==> config.mk <==
export PLATFORM = ihp-sg13g2
export DESIGN_NAME = ect_meas_sequencer
export DESIGN_NICKNAME = d
export VERILOG_FILES = /design/src/rtl/ect_meas_sequencer.sv
export SDC_FILE = /design/constraint.sdc
export NUM_CORES = 1
export LEC_CHECK = 0
export BUFFER_PORTS_ARGS = -buffer_cell sg13g2_buf_2
export CORE_MARGIN = 20
export CORE_UTILIZATION = 60
export DETAILED_ROUTE_END_ITERATION = 16
export PLACE_DENSITY = 0.84
export RECOVER_POWER = 25
export SLEW_MARGIN = 10
export SYNTH_ARGS = -nofsm -noshare
export SYNTH_HDL_FRONTEND = slang
export SYNTH_SLANG_ARGS = --single-unit
==> constraint.sdc <==
create_clock -name Clk -period 2.7 [get_ports Clk]
set_input_delay 0 -clock Clk [delete_from_list [all_inputs] [get_ports Clk]]
set_output_delay 0 -clock Clk [all_outputs]
set_load 0.005 [all_outputs]
==> src/rtl/ect_meas_sequencer.sv <==
// ECT measurement sequencer: excitation enable, Sync square wave, period/measurement/frame
// counters and the ADC req/ack handshake. Define SEQ_ACK_TIMEOUT_EN to add the ack timeout.
module ect_meas_sequencer #(
  parameter int unsigned SYNC_DIV = 1000,
  parameter int unsigned PERIODS  = 8,
  parameter int unsigned SETTLE   = 2
`ifdef SEQ_ACK_TIMEOUT_EN
  ,
  parameter int unsigned ACK_TIMEOUT = 4095
`endif
) (
  input  logic        Clk,
  input  logic        Rst,
  input  logic        Start,
  input  logic        Abort,
  input  logic [15:0] NumFrames,
  input  logic [7:0]  MeasNum,
  output logic        EnExcit,
  output logic        Sync,
  output logic [7:0]  periodCnt,
  output logic        AdcReq,
  input  logic        AdcAck,
  output logic [7:0]  MeasIdx,
  output logic [15:0] FrameCnt,
  output logic        Busy,
  output logic        Done,
  output logic        AckErr
);

  localparam int unsigned SCW = $clog2(SYNC_DIV);
  localparam logic [SCW-1:0] SyncLast = SCW'(SYNC_DIV - 1);
  localparam logic [SCW-1:0] SyncHalf = SCW'(SYNC_DIV / 2);
  localparam logic [7:0]     PerLast  = 8'(PERIODS - 1);
  localparam logic [7:0]     SettleP  = 8'(SETTLE);

`ifdef SEQ_ACK_TIMEOUT_EN
  localparam int unsigned TW = $clog2(ACK_TIMEOUT + 1);
  localparam logic [TW-1:0] ToLast = TW'(ACK_TIMEOUT - 1);
  logic [TW-1:0] to_cnt_q;
`endif

  typedef enum logic [1:0] {StIdle, StArm, StRun, StDone} state_e;

  state_e         state_q;
  logic [SCW-1:0] sync_cnt_q;
  logic [7:0]     meas_last_q;
  logic [15:0]    num_frames_q;

  logic [SCW-1:0] sync_nxt;
  logic           per_wrap;
  logic           meas_wrap;
  logic [15:0]    frame_inc;
  logic           last_frame;

  always_comb begin
    sync_nxt   = (sync_cnt_q == SyncLast) ? '0 : sync_cnt_q + SCW'(1);
    per_wrap   = (periodCnt == PerLast);
    meas_wrap  = per_wrap && (MeasIdx == meas_last_q);
    frame_inc  = FrameCnt + 16'd1;
    last_frame = meas_wrap && (num_frames_q != 16'd0) && (frame_inc == num_frames_q);
  end

  always_ff @(posedge Clk or negedge Rst) begin
    if (!Rst) begin
      state_q      <= StIdle;
      sync_cnt_q   <= '0;
      meas_last_q  <= 8'd0;
      num_frames_q <= 16'd0;
      EnExcit      <= 1'b0;
      Sync         <= 1'b0;
      periodCnt    <= 8'd0;
      AdcReq       <= 1'b0;
      MeasIdx      <= 8'd0;
      FrameCnt     <= 16'd0;
      Busy         <= 1'b0;
      Done         <= 1'b0;
      AckErr       <= 1'b0;
`ifdef SEQ_ACK_TIMEOUT_EN
      to_cnt_q     <= '0;
`endif
    end else if (Abort) begin
      // FrameCnt and AckErr survive an abort so the host can read them back
      state_q    <= StIdle;
      sync_cnt_q <= '0;
      EnExcit    <= 1'b0;
      Sync       <= 1'b0;
      periodCnt  <= 8'd0;
      AdcReq     <= 1'b0;
      MeasIdx    <= 8'd0;
      Busy       <= 1'b0;
      Done       <= 1'b0;
`ifdef SEQ_ACK_TIMEOUT_EN
      to_cnt_q   <= '0;
`endif
    end else begin
      Done <= 1'b0;
      unique case (state_q)
        StIdle: begin
          if (Start) begin
            state_q      <= StArm;
            FrameCnt     <= 16'd0;
            AckErr       <= 1'b0;
            meas_last_q  <= (MeasNum == 8'd0) ? 8'd0 : MeasNum - 8'd1;
            num_frames_q <= NumFrames;
            EnExcit      <= 1'b1;
            Busy         <= 1'b1;
            sync_cnt_q   <= '0;
          end
        end
        StArm: begin
          if (sync_cnt_q == SyncLast) begin
            state_q    <= StRun;
            sync_cnt_q <= '0;
            Sync       <= 1'b1;
          end else begin
            sync_cnt_q <= sync_nxt;
          end
        end
        StRun: begin
          sync_cnt_q <= sync_nxt;
          Sync       <= (sync_nxt < SyncHalf);

          // A request still pending at the next Sync rise is abandoned, not re-issued
          if ((sync_cnt_q == '0) && AdcReq && !AdcAck) begin
            AdcReq <= 1'b0;
            AckErr <= 1'b1;
          end else if ((sync_cnt_q == '0) && (periodCnt >= SettleP)) begin
            AdcReq <= 1'b1;
`ifdef SEQ_ACK_TIMEOUT_EN
            to_cnt_q <= '0;
`endif
          end else if (AdcAck) begin
            AdcReq <= 1'b0;
`ifdef SEQ_ACK_TIMEOUT_EN
          end else if (AdcReq && (to_cnt_q == ToLast)) begin
            AdcReq <= 1'b0;
            AckErr <= 1'b1;
          end else if (AdcReq) begin
            to_cnt_q <= to_cnt_q + TW'(1);
`endif
          end

          // Counters move on the Sync fall so they are stable at every Sync rise
          if (sync_cnt_q == SyncHalf) begin
            periodCnt <= per_wrap ? 8'd0 : periodCnt + 8'd1;
            if (per_wrap) begin
              MeasIdx <= meas_wrap ? 8'd0 : MeasIdx + 8'd1;
            end
            if (meas_wrap) begin
              FrameCnt <= frame_inc;
            end
            if (last_frame) begin
              state_q    <= StDone;
              sync_cnt_q <= '0;
              Done       <= 1'b1;
              EnExcit    <= 1'b0;
              Sync       <= 1'b0;
              Busy       <= 1'b0;
              AdcReq     <= 1'b0;
            end
          end
        end
        StDone: begin
          state_q <= StIdle;
        end
      endcase
    end
  end

endmodule

==> run_results.csv, run 1 <==
group,metric,value,unit
status,status,"finished with violations",
status,violations,"fanout limit",
critical_path,cpPeakStageDelay,0.39,ns
pwr,peakVddDrop,3199,uV
yosys,yosysWarnings,1,
place,globalplace.congestion,0.5010,
critical_path,path_cells,"nand4_1, nor4_2, xnor2_1, a22oi_1, or4_1, o21ai_1, nand3_1",
sta,fin_ws,0.6144,ns
clocking,clock_latency,0.33,ns
sta,tightest_slew,0.4110,ns
drt,vias_per_cell,6.560,
sta,maxSlewViolCount,0,
sta,finalCriticalPeriod,2.086,ns
drt,initialDrtViolationCount,417,
global_route,grt_pass1_wl,25190,um
clocking,clockBufferDepth,2,
drt,wl_metal3,6256,um
drt,via_count,4021,
yosys,synth_nets,540,
hold_path,min_path_type,"input port to register",
clocking,cts_made_buffers,17,
clocking,cts_hold_buf,32,
finish,design_area,9177,um^2
sta,final-setup-viol-count,0,
global_route,grt_util_all_layers,9.059,%
drt,top_layer,"Metal5",
global_route,grt_max_degree,17,
critical_path,cp_max_fo,8,
place,dp.final_hpwl,11580,um
clocking,cts_resized,0,
yosys,syn_area_per_cell,15.55,um^2
critical_path,r2r_cells,7,
critical_path,cp_num_cells,7,
global_route,grt_pass1_vias,3830,
clocking,htree_num_levels,4,
sta,slew_headroom,83.61,%
clocking,cts_setup_buffers,0,
floorplanning,rows,29,
drt,metal2_length,8638,um
critical_path,arrival,2.28,ns
sta,drv_fanout,1,
yosys,ys.flop_type,"dfrbpq_1",
floorplanning,die_area,24050,um^2
place,port_buffers,66,
sta,fin_crit_sh,77.24,%
yosys,synth_seq_cells,73,
critical_path,required,2.89,ns
global_route,grt-ovfl-total,0,
finish,final_core_utilization,72.98,%
critical_path,worst_setup_path_start_kind,"register",
clocking,cts_tree,"built",
finish,n_fill_cell,531,
drt,wl,15740,um
clocking,cts.sinks,73,
clocking,root_buffer,"buf_4",
drt,drc_errors,0,
floorplanning,pin_count,67,
floorplanning,die_y,155.1,um
pwr,power_density,279.2,nW/um^2
drt,wl_per_cell,25.67,um
critical_path,critPathSlowestCell,"nor4_2",
critical_path,end_kind,"register",
floorplanning,num_tap_cells,0,
global_route,antenna_found_initial,0,
sta,rsz0062_at_grt,"false",
run,maxCapViolations,0,
drt,dr.pass1.iters,4,
pwr,p_leak,279.1,nW
yosys,postSynthCellCount,511,
yosys,synth_cell_types,33,
drt,route.metal4.wl,824,um
hold_path,min_path_cells,3,
yosys,ys_seq_area_share,45.00,%
floorplanning,dieWidth,155.1,um
critical_path,critPathKind,"register to register",
clocking,clk_pin_slew_worst_paths,0.03,ns
finish,syn2layout_area_growth,15.48,%
sta,timing.setup.tns,0,ns
floorplanning,initial_core_util,63.19,%
pwr,total_power,0.002562,W
yosys,syn_area,7947,um^2
place,place_area,8274,um^2
drt,ant_nets,0,
critical_path,critical_path_buf_inv_count,0,
finish,antenna_cells,0,
place,dp_slack,0.6280,ns
finish,layout-drive-gt1-share,10.28,%
sta,max_freq,479.5,MHz
critical_path,cp_top_family,"simple AND/OR/NAND/NOR gates",
sta,finalHoldViolCount,0,
floorplanning,core,12580,um^2
sta,clock-skew-final,0.005710,ns
finish,nets,637,
[state kept, by name, summed over array words and instances (netlist names)]
signal	cells
meas_last_q	8
Sync	1
MeasIdx	8
periodCnt	8
FrameCnt	16
state_q	2
sync_cnt_q	10
AckErr	1
AdcReq	1
num_frames_q	16
Busy	1
Done	1
[per-layer routing]
layer	global-route usage [%]	vias up
Metal1	-	2008
Metal5	0	-
Metal3	12.67	184
Metal2	24.95	1826
Metal4	0.1927	3
[final timing paths]
| check | slack (ns) | start | end |
|---|---|---|---|
| min reg2reg | 0.30 | meas_last_q[2] | meas_last_q[2] |
| max reg2reg | 0.61 | FrameCnt[2] | sync_cnt_q[6] |
| max | 0.61 | FrameCnt[2] | sync_cnt_q[6] |
| min | 0.22 | NumFrames[14] | num_frames_q[14] |
| min in group asynchronous | 0.35 | Rst | periodCnt[3] |
| max in group asynchronous | 1.56 | Rst | FrameCnt[8] |
[through the flow]
| stage | instances | hold slack [ns] |
|---|---|---|
| finish | 613 | 0.2230 |
| global route | 613 | 0.2095 |
| CTS | 613 | 0.2020 |
| detailed placement | 557 | 0.1875 |
| global placement | 557 | 0.1786 |
| floorplan | 511 | 0.08135 |
[placed cells by master, fill, tap and decap left out, types with 22 or more instances in the layout]
master / Yosys / layout
dfrbpq_1: 73 / 73
o21ai_1: 66 / 66
buf_1: 32 / 55
nor2_1: 48 / 48
nand2_1: 40 / 40
buf_2: 8 / 39
dlygate4sd3_1: 0 / 32
nor3_1: 25 / 25
a21oi_1: 25 / 25
inv_1: 16 / 23
xor2_1: 22 / 22
[cell usage after synthesis (3+ instances only)]
| cell type | count | area share [%] |
|---|---|---|
| dfrbpq_1 | 73 | 45 |
| xor2_1 | 22 | 4.0 |
| mux2_1 | 19 | 4.3 |
| inv_1 | 16 | 1.1 |
| nand3b_1 | 5 | 0.80 |
| nand3_1 | 19 | 2.2 |
| or2_1 | 5 | 0.57 |
| xnor2_1 | 12 | 2.2 |
| and2_1 | 11 | 1.3 |
| or4_1 | 3 | 0.55 |
| a22oi_1 | 6 | 0.82 |
| and4_1 | 5 | 0.91 |
| a21oi_1 | 25 | 2.9 |
| nand2b_1 | 9 | 1.0 |
| nand4_1 | 12 | 1.6 |
| nor4_1 | 8 | 1.1 |
| nand2_1 | 40 | 3.7 |
| buf_2 | 8 | 0.91 |
| nor3_1 | 25 | 2.9 |
| nor3_2 | 3 | 0.62 |
| nor2_1 | 48 | 4.4 |
| nor2b_1 | 13 | 1.5 |
| buf_8 | 6 | 1.8 |
| a21o_1 | 10 | 1.6 |
| o21ai_1 | 66 | 7.5 |
| buf_1 | 32 | 2.9 |
[report_power, final]
| group | internal, W | total (W) | switching (W) |
|---|---|---|---|
| combinational | 0.000122 | 0.000218 | 0.0000958 |
| sequential | 0.00155 | 0.00160 | 0.0000521 |
| clock | 0.000454 | 0.000745 | 0.000291 |
| total | 0.00212 | 0.00256 | 0.000439 |
[kinds of logic after synthesis]
family	after synthesis	synth area share, %
AOI/OAI and AO/OA	109	13.17
and+or+nand+nor	212	24.20
buffers and inverters	64	7.078
DFF	73	45.00
muxes	19	4.338
xor gates and xnor gates	34	6.210
[final cells by class]
| cell class | instances | area (um^2) | share of cell area [%] |
|---|---|---|---|
| clock buffer | 17 | 391.9 | 4.270 |
| inverter | 16 | 87.09 | 0.9490 |
| sequential | 73 | 3576 | 38.97 |
| clock inverter | 7 | 38.10 | 0.4152 |
| timing repair buffer | 126 | 1276 | 13.90 |
| multi-input combinational | 374 | 3808 | 41.50 |
[tightest hold or removal path, stage by stage]
cell           delay (ns)
dlygate4sd3_1        0.34
buf_2                0.07
mux2_1               0.08
Power figures use the tool's default switching activity.
==> run 2, diff against run 1 <==
--- a/config.mk
+++ b/config.mk
@@ -5,11 +5,12 @@
 export SDC_FILE = /design/constraint.sdc
 export NUM_CORES = 1
 export LEC_CHECK = 0
+export ABC_AREA = 1
 export BUFFER_PORTS_ARGS = -buffer_cell sg13g2_buf_2
 export CORE_MARGIN = 20
-export CORE_UTILIZATION = 60
+export CORE_UTILIZATION = 52
 export DETAILED_ROUTE_END_ITERATION = 16
-export PLACE_DENSITY = 0.84
+export PLACE_DENSITY = 0.78
 export RECOVER_POWER = 25
 export SLEW_MARGIN = 10
 export SYNTH_ARGS = -nofsm -noshare
==> constraint.sdc (replaced) <==
create_clock -name Clk -period 1.75 [get_ports Clk]
set_input_delay 0 -clock Clk [delete_from_list [all_inputs] [get_ports Clk]]
set_output_delay 0 -clock Clk [all_outputs]
set_load 0.005 [all_outputs]
==> run 2 against run 1 <==
  * Clock power up 65%
  * Register-to-register slack worse by 0.82 ns
  * Maximum frequency up 6.4%
  * Non-clock buffer count up 68
  * Final cell count up 22%
  * Clock-buffer cell count up 8
  * Die area up 7.7%
  * Worst hold slack worse by 0.14 ns
  * Synthesized cell count up 3.9%
  * Critical endpoint is now sync_cnt_q[2]
  * Sequential power up 84%
  * The run ends with fanout limit, setup timing unresolved
  * Critical path depth up 11
  * Total power up 110%
  * Critical path type unchanged
==> run_results.csv, run 2 <==
group,metric,value,unit
status,status,"finished with violations",
status,violations,"fanout limit, setup timing",
drt,drc_errors,0,
yosys,yosys-top-cells-count,"nand2_1 (88), dfrbpq_1 (73), inv_1 (73), nor2_1 (51), o21ai_1 (50)",
yosys,synth.most_common_cell,"nand2_1",
sta,finalHoldViolCount,0,
clocking,cts.sinks,73,
yosys,synth_cell_types,30,
yosys,syn_area,7610,um^2
place,port_buffers,66,
critical_path,critPathKind,"register to register",
finish,layout_common_cells,"buf_1 (98), nand2_1 (82), inv_1 (77)",
yosys,yosysWarnings,1,
floorplanning,initial_core_util,53.90,%
floorplanning,rows,31,
drt,vias_per_cell,5.859,
critical_path,end_kind,"register",
finish,final_common_cell,"buf_1",
sta,slew_headroom,84.43,%
critical_path,path_cells,"nand2_2, nor3_2, nand4_1, buf_2, buf_2, xnor2_1, nand2b_1, nand2_1, nor2b_1, nand2_1, nor2_1, nand2_1, nor3_2, nor2b_2, nand2b_2, nand3_1, buf_4, nand3_1",
hold_path,min_path_type,"input port to register",
clocking,clockBufferDepth,2,
sta,finalCriticalPeriod,1.959,ns
clocking,cts_made_buffers,17,
place,globalplace.congestion,0.5405,
sta,rsz0062_at_grt,"true",
finish,layout-drive-gt1-share,17.72,%
run,maxCapViolations,0,
global_route,grt_max_degree,17,
sta,clock-skew-final,0.005052,ns
critical_path,worst_path_most_repeated_cell,"nand2_1",
floorplanning,dieWidth,161.0,um
yosys,ys.flop_type,"dfrbpq_1",
floorplanning,num_tap_cells,0,
critical_path,cp_max_fo,6,
finish,antenna_cells,0,
global_route,grt_pass1_vias,4324,
sta,drv_fanout,1,
drt,via_count,4365,
global_route,grt_util_all_layers,8.857,%
yosys,yosysTopAreaCell,"dfrbpq_1",
sta,finalHoldWorstSlack,0.08409,ns
pwr,p_leak,326.4,nW
finish,nets,761,
floorplanning,core,14120,um^2
yosys,synth_top_area_share,47.00,%
floorplanning,die_y,161.0,um
finish,final_core_utilization,70.18,%
floorplanning,die_area,25910,um^2
finish,reg_top3,"FrameCnt (16), num_frames_q (16), sync_cnt_q (10)",
sta,fin_ws,-0.2092,ns
drt,wl_per_cell,22.62,um
clocking,root_buffer,"buf_4",
pwr,power_density,538.0,nW/um^2
sta,final-setup-viol-count,12,
critical_path,arrival,2.16,ns
yosys,postSynthCellCount,531,
critical_path,cpPeakStageDelay,0.19,ns
global_route,grt-ovfl-total,0,
drt,dr.pass1.iters,5,
critical_path,critPathSlowestCell,"dfrbpq_2",
clocking,clock_latency,0.33,ns
clocking,cts_tree,"built",
pwr,total_power,0.005330,W
critical_path,required,1.95,ns
yosys,syn_area_per_cell,14.33,um^2
place,dp.final_hpwl,12590,um
sta,tightest_slew,0.3904,ns
drt,initialDrtViolationCount,323,
yosys,synth_seq_cells,73,
yosys,synth_nets,560,
yosys,ys_top_cells_by_area,"dfrbpq_1 (47%), nand2_1 (8.4%), o21ai_1 (6.0%)",
sta,maxSlewViolCount,0,
clocking,htree_num_levels,4,
place,place_area,8744,um^2
pwr,peakVddDrop,8932,uV
global_route,antenna_found_initial,0,
drt,wl,16850,um
critical_path,critical_path_buf_inv_count,3,
sta,max_freq,510.4,MHz
critical_path,worst_setup_path_start_kind,"register",
sta,fin_crit_sh,112.0,%
yosys,ys_seq_area_share,47.00,%
finish,syn2layout_area_growth,30.21,%
finish,design_area,9908,um^2
clocking,clk_pin_slew_worst_paths,0.04,ns
critical_path,cp_top_family,"simple AND/OR/NAND/NOR gates",
global_route,grt_pass1_wl,26780,um
floorplanning,pin_count,67,
drt,ant_nets,0,
## run 2: tightest hold or removal path, delay by kind of cell
| kind | cells | cell delay [ns] |
|---|---|---|
| and+or+nand+nor | 2 | 0.16 |
| buffers and inverters | 2 | 0.11 |
| AOI/OAI and AO/OA | 1 | 0.07 |
## run 2: worst paths after layout
check	start	end	slack, ns	cells after the start
hold reg to reg	meas_last_q[1]	meas_last_q[1]	0.31	2
hold / removal	Start	state_q[0]	0.08	5
min in group asynchronous	Rst	periodCnt[1]	0.34	2
max in group asynchronous	Rst	FrameCnt[11]	0.64	5
setup reg to reg	FrameCnt[0]	sync_cnt_q[2]	-0.21	18
setup / recovery	FrameCnt[0]	sync_cnt_q[2]	-0.21	18
## run 2: cell type report
class / instances / area [um^2]
Fill cell: 676 / 4209
Multi-Input combinational cell: 373 / 3609
Sequential cell: 73 / 3582
Timing Repair Buffer: 194 / 1827
Clock buffer: 25 / 450.0
Inverter: 73 / 402.8
Clock inverter: 7 / 38.10
## run 2: metrics by stage
step,cells,worst slack [ns],TNS [ns]
after floorplan,531,-0.03727,-0.1929
after global placement,669,-0.07845,-0.7312
after detailed placement,669,-0.1937,-1.700
after CTS,740,-0.1323,-1.127
after global routing,745,-0.3566,-3.946
final,745,-0.2092,-1.998
## run 2: timing repair
item	in CTS	in global routing
setup endpoints to repair	12	24
pin swaps	9	10
resized for setup	3	27
hold buffers	31	0
endpoints found under the hold margin	34	0
setup buffers	8	5
## run 2: kinds of logic after synthesis
group,count (synthesis),synth area share [%]
simple gates,255,28.71
buf+inv,85,6.676
compound gates,78,9.702
flops,73,47.00
xor+xnor,34,6.486
mux,6,1.431
## run 2: per-layer routing
| layer | wire, um | GRT usage [%] |
|---|---|---|
| Metal2 | 9211 | 24.05 |
| Metal3 | 6655 | 12.47 |
| Metal4 | 985 | 0.3682 |
| Metal5 | 0 | 0 |
## run 2: power by group
group	switching [W]	internal (W)	total, W
Combinational	0.000618	0.000526	0.00114
Sequential	0.000196	0.00276	0.00295
Clock	0.000480	0.000751	0.00123
==> run 3, diff against run 2 <==
--- a/config.mk
+++ b/config.mk
@@ -12,6 +12,7 @@
 export DETAILED_ROUTE_END_ITERATION = 16
 export PLACE_DENSITY = 0.78
 export RECOVER_POWER = 25
+export SETUP_SLACK_MARGIN = 0.5
 export SLEW_MARGIN = 10
 export SYNTH_ARGS = -nofsm -noshare
 export SYNTH_HDL_FRONTEND = slang
==> run 3 against run 2 <==
  * The flow still finishes with violations (fanout limit, setup timing)
  * Design area increased by 9.6%
  * Register-to-register slack better by 0.02 ns
  * Final cell count grew 8.6%
  * Flip-flop and latch count stayed put
  * Clock skew increased by 0.0048 ns
  * Sequential share of layout area down 3.1 points
  * Total power grew 2.7%
  * Die area unchanged
==> run_results.csv, run 3 (synthesis results as in run 2) <==
group,metric,value,unit
critical_path,r2r_cells,16,
sta,max_freq,514.7,MHz
hold_path,worstHoldEndpoint,"AckErr",
hold_path,min_path_cells,5,
pwr,power_density,504.1,nW/um^2
critical_path,cp_max_fo,5,
clocking,cts_made_buffers,17,
drt,wl_per_cell,24.40,um
clocking,clk_pin_slew_worst_paths,0.04,ns
pwr,peakVddDrop,10800,uV
floorplanning,rows,31,
critical_path,timing.rr.start,"FrameCnt[2]",
critical_path,end_kind,"register",
drt,wl_metal3,7693,um
clocking,clock_latency,0.33,ns
finish,nets,825,
hold_path,worstHoldStart,"Start",
floorplanning,num_tap_cells,0,
pwr,power_frac_seq,54.1,%
sta,rsz0062_at_grt,"true",
floorplanning,die_y,161.0,um
place,port_buffers,66,
pwr,p_leak,301.3,nW
critical_path,critPathKind,"register to register",
drt,via_count,4788,
sta,final-setup-viol-count,12,
critical_path,r2r_setup_slack,-0.19,ns
critical_path,path_cells,"inv_1, nor3_2, nand4_1, nor3_2, buf_1, nand3_1, buf_1, xnor2_1, nor2_1, or2_1, nor3_2, nor2b_2, nand2_2, nand2_2, nand2_1, o21ai_1",
floorplanning,dieWidth,161.0,um
clocking,htree_num_levels,4,
drt,drc_errors,0,
pwr,net-switching-power,0.001397,W
critical_path,cpPeakStageDelay,0.18,ns
drt,route.metal4.wl,1581,um
finish,final_common_cell,"buf_1",
place,dp_slack,-0.1362,ns
sta,tightest_slew,0.3914,ns
clocking,cts_tree,"built",
status,status,"finished with violations",
floorplanning,pin_count,67,
clocking,cts.sinks,73,
pwr,power.share.clock,22.6,%
global_route,grt_pass1_wl,29390,um
finish,layout_common_cells,"buf_1 (151), buf_2 (69), nand2_1 (66)",
floorplanning,die_area,25910,um^2
global_route,grt_util_all_layers,9.810,%
clocking,clockBufferDepth,2,
run,maxCapViolations,0,
critical_path,required,1.95,ns
critical_path,r2r_end,"state_q[0]",
drt,dr.pass1.iters,5,
status,violations,"fanout limit, setup timing",
sta,fin_crit_sh,111.0,%
drt,initialDrtViolationCount,429,
sta,finalCriticalPeriod,1.943,ns
place,globalplace.congestion,0.5252,
finish,layout-drive-gt1-share,26.70,%
finish,syn2layout_area_growth,42.66,%
floorplanning,core,14120,um^2
global_route,antenna_found_initial,0,
critical_path,worst_path_most_repeated_cell,"nor3_2",
critical_path,critical_path_buf_inv_count,3,
drt,vias_per_cell,5.918,
sta,slew_headroom,84.39,%
critical_path,worst_setup_path_start_kind,"register",
place,dp.final_hpwl,12720,um
pwr,pwr-share-comb,23.3,%
sta,finalHoldViolCount,0,
finish,final_core_utilization,76.89,%
global_route,grt_pass1_vias,4522,
finish,reg_top3,"FrameCnt (16), num_frames_q (16), sync_cnt_q (10)",
finish,antenna_cells,0,
drt,metal2_length,10460,um
pwr,netSwitchingFraction,25.52,%
drt,ant_nets,0,
critical_path,arrival,2.14,ns
floorplanning,initial_core_util,53.90,%
critical_path,critPathSlowestCell,"dfrbpq_1",
hold_path,min_path_type,"input port to register",
drt,wl,19740,um
critical_path,cp_top_family,"simple AND/OR/NAND/NOR gates",
sta,fin_ws,-0.1929,ns
sta,clock-skew-final,0.009865,ns
sta,drv_fanout,1,
place,place_area,8838,um^2
finish,design_area,10860,um^2
global_route,grt_max_degree,17,
pwr,p_int,0.004076,W
global_route,grt-ovfl-total,0,
sta,maxSlewViolCount,0,
clocking,root_buffer,"buf_4",
run 3: cell count changes in the layout (fill, tap and decap cells not counted), sizes merged:
cell,previous run,this run
dlygate4sd3,31,27
buf,188,256
run 3: per-stage QoR:
stage | std cells | power, W | hold slack [ns] | TNS (ns)
floorplan | 531 | 0.003620 | 0.09701 | -0.1878
global placement | 677 | 0.003967 | 0.1663 | -0.8652
detailed placement | 677 | 0.004017 | 0.1679 | -1.313
CTS | 786 | 0.005364 | 0.006159 | -1.240
global route | 809 | 0.005684 | 0.08146 | -3.387
finish | 809 | 0.005473 | 0.08768 | -2.023
run 3: layout make-up:
class	count	area (um^2)
inverter	73	451.8
timing repair buffer	258	2480
clock inverter	7	38.10
sequential	73	3593
clock buffer	25	450.0
multi-input combinational	373	3843
fill	530	3262
run 3: tightest hold or removal path: cells and delay by family:
kind                   cells  cell delay (ns)
buffers and inverters      2             0.13
and+or+nand+nor            1             0.05
AOI/OAI and AO/OA          2             0.20
run 3: how the worst max path moves through the flow:
stage | slack, ns | from | depth (start not counted) | to
floorplan | -0.04 | FrameCnt[0] | 18 | Busy
detailed placement | -0.14 | FrameCnt[1] | 16 | Busy
finish | -0.19 | FrameCnt[2] | 16 | state_q[0]
CTS | -0.13 | FrameCnt[1] | 15 | sync_cnt_q[8]
global route | -0.31 | FrameCnt[0] | 17 | Busy
global placement | -0.12 | FrameCnt[1] | 16 | Busy
run 3: power groups by stage:
stage               registers, W  logic (W)  clock network (W)
floorplan                0.00291   0.000710                  0
global placement         0.00296    0.00101                  0
detailed placement       0.00297    0.00105                  0
CTS                      0.00295    0.00117            0.00124
global route             0.00298    0.00139            0.00131
finish                   0.00296    0.00128            0.00124
run 3: what timing repair did:
item / 4_1_cts / 5_1_grt
setup buffers: 50 / 23
pin swaps: 30 / 45
endpoints found under the setup margin: 59 / 65
hold buffers: 27 / 0
hold endpoints to repair: 38 / 0
gates resized for setup: 59 / 68
run 3: layer usage:
metal | share of wire, % | GRT usage [%]
Metal2 | 53 | 26.72
Metal3 | 39 | 13.67
Metal4 | 8.0 | 0.5259
Metal5 | 0.025 | 0
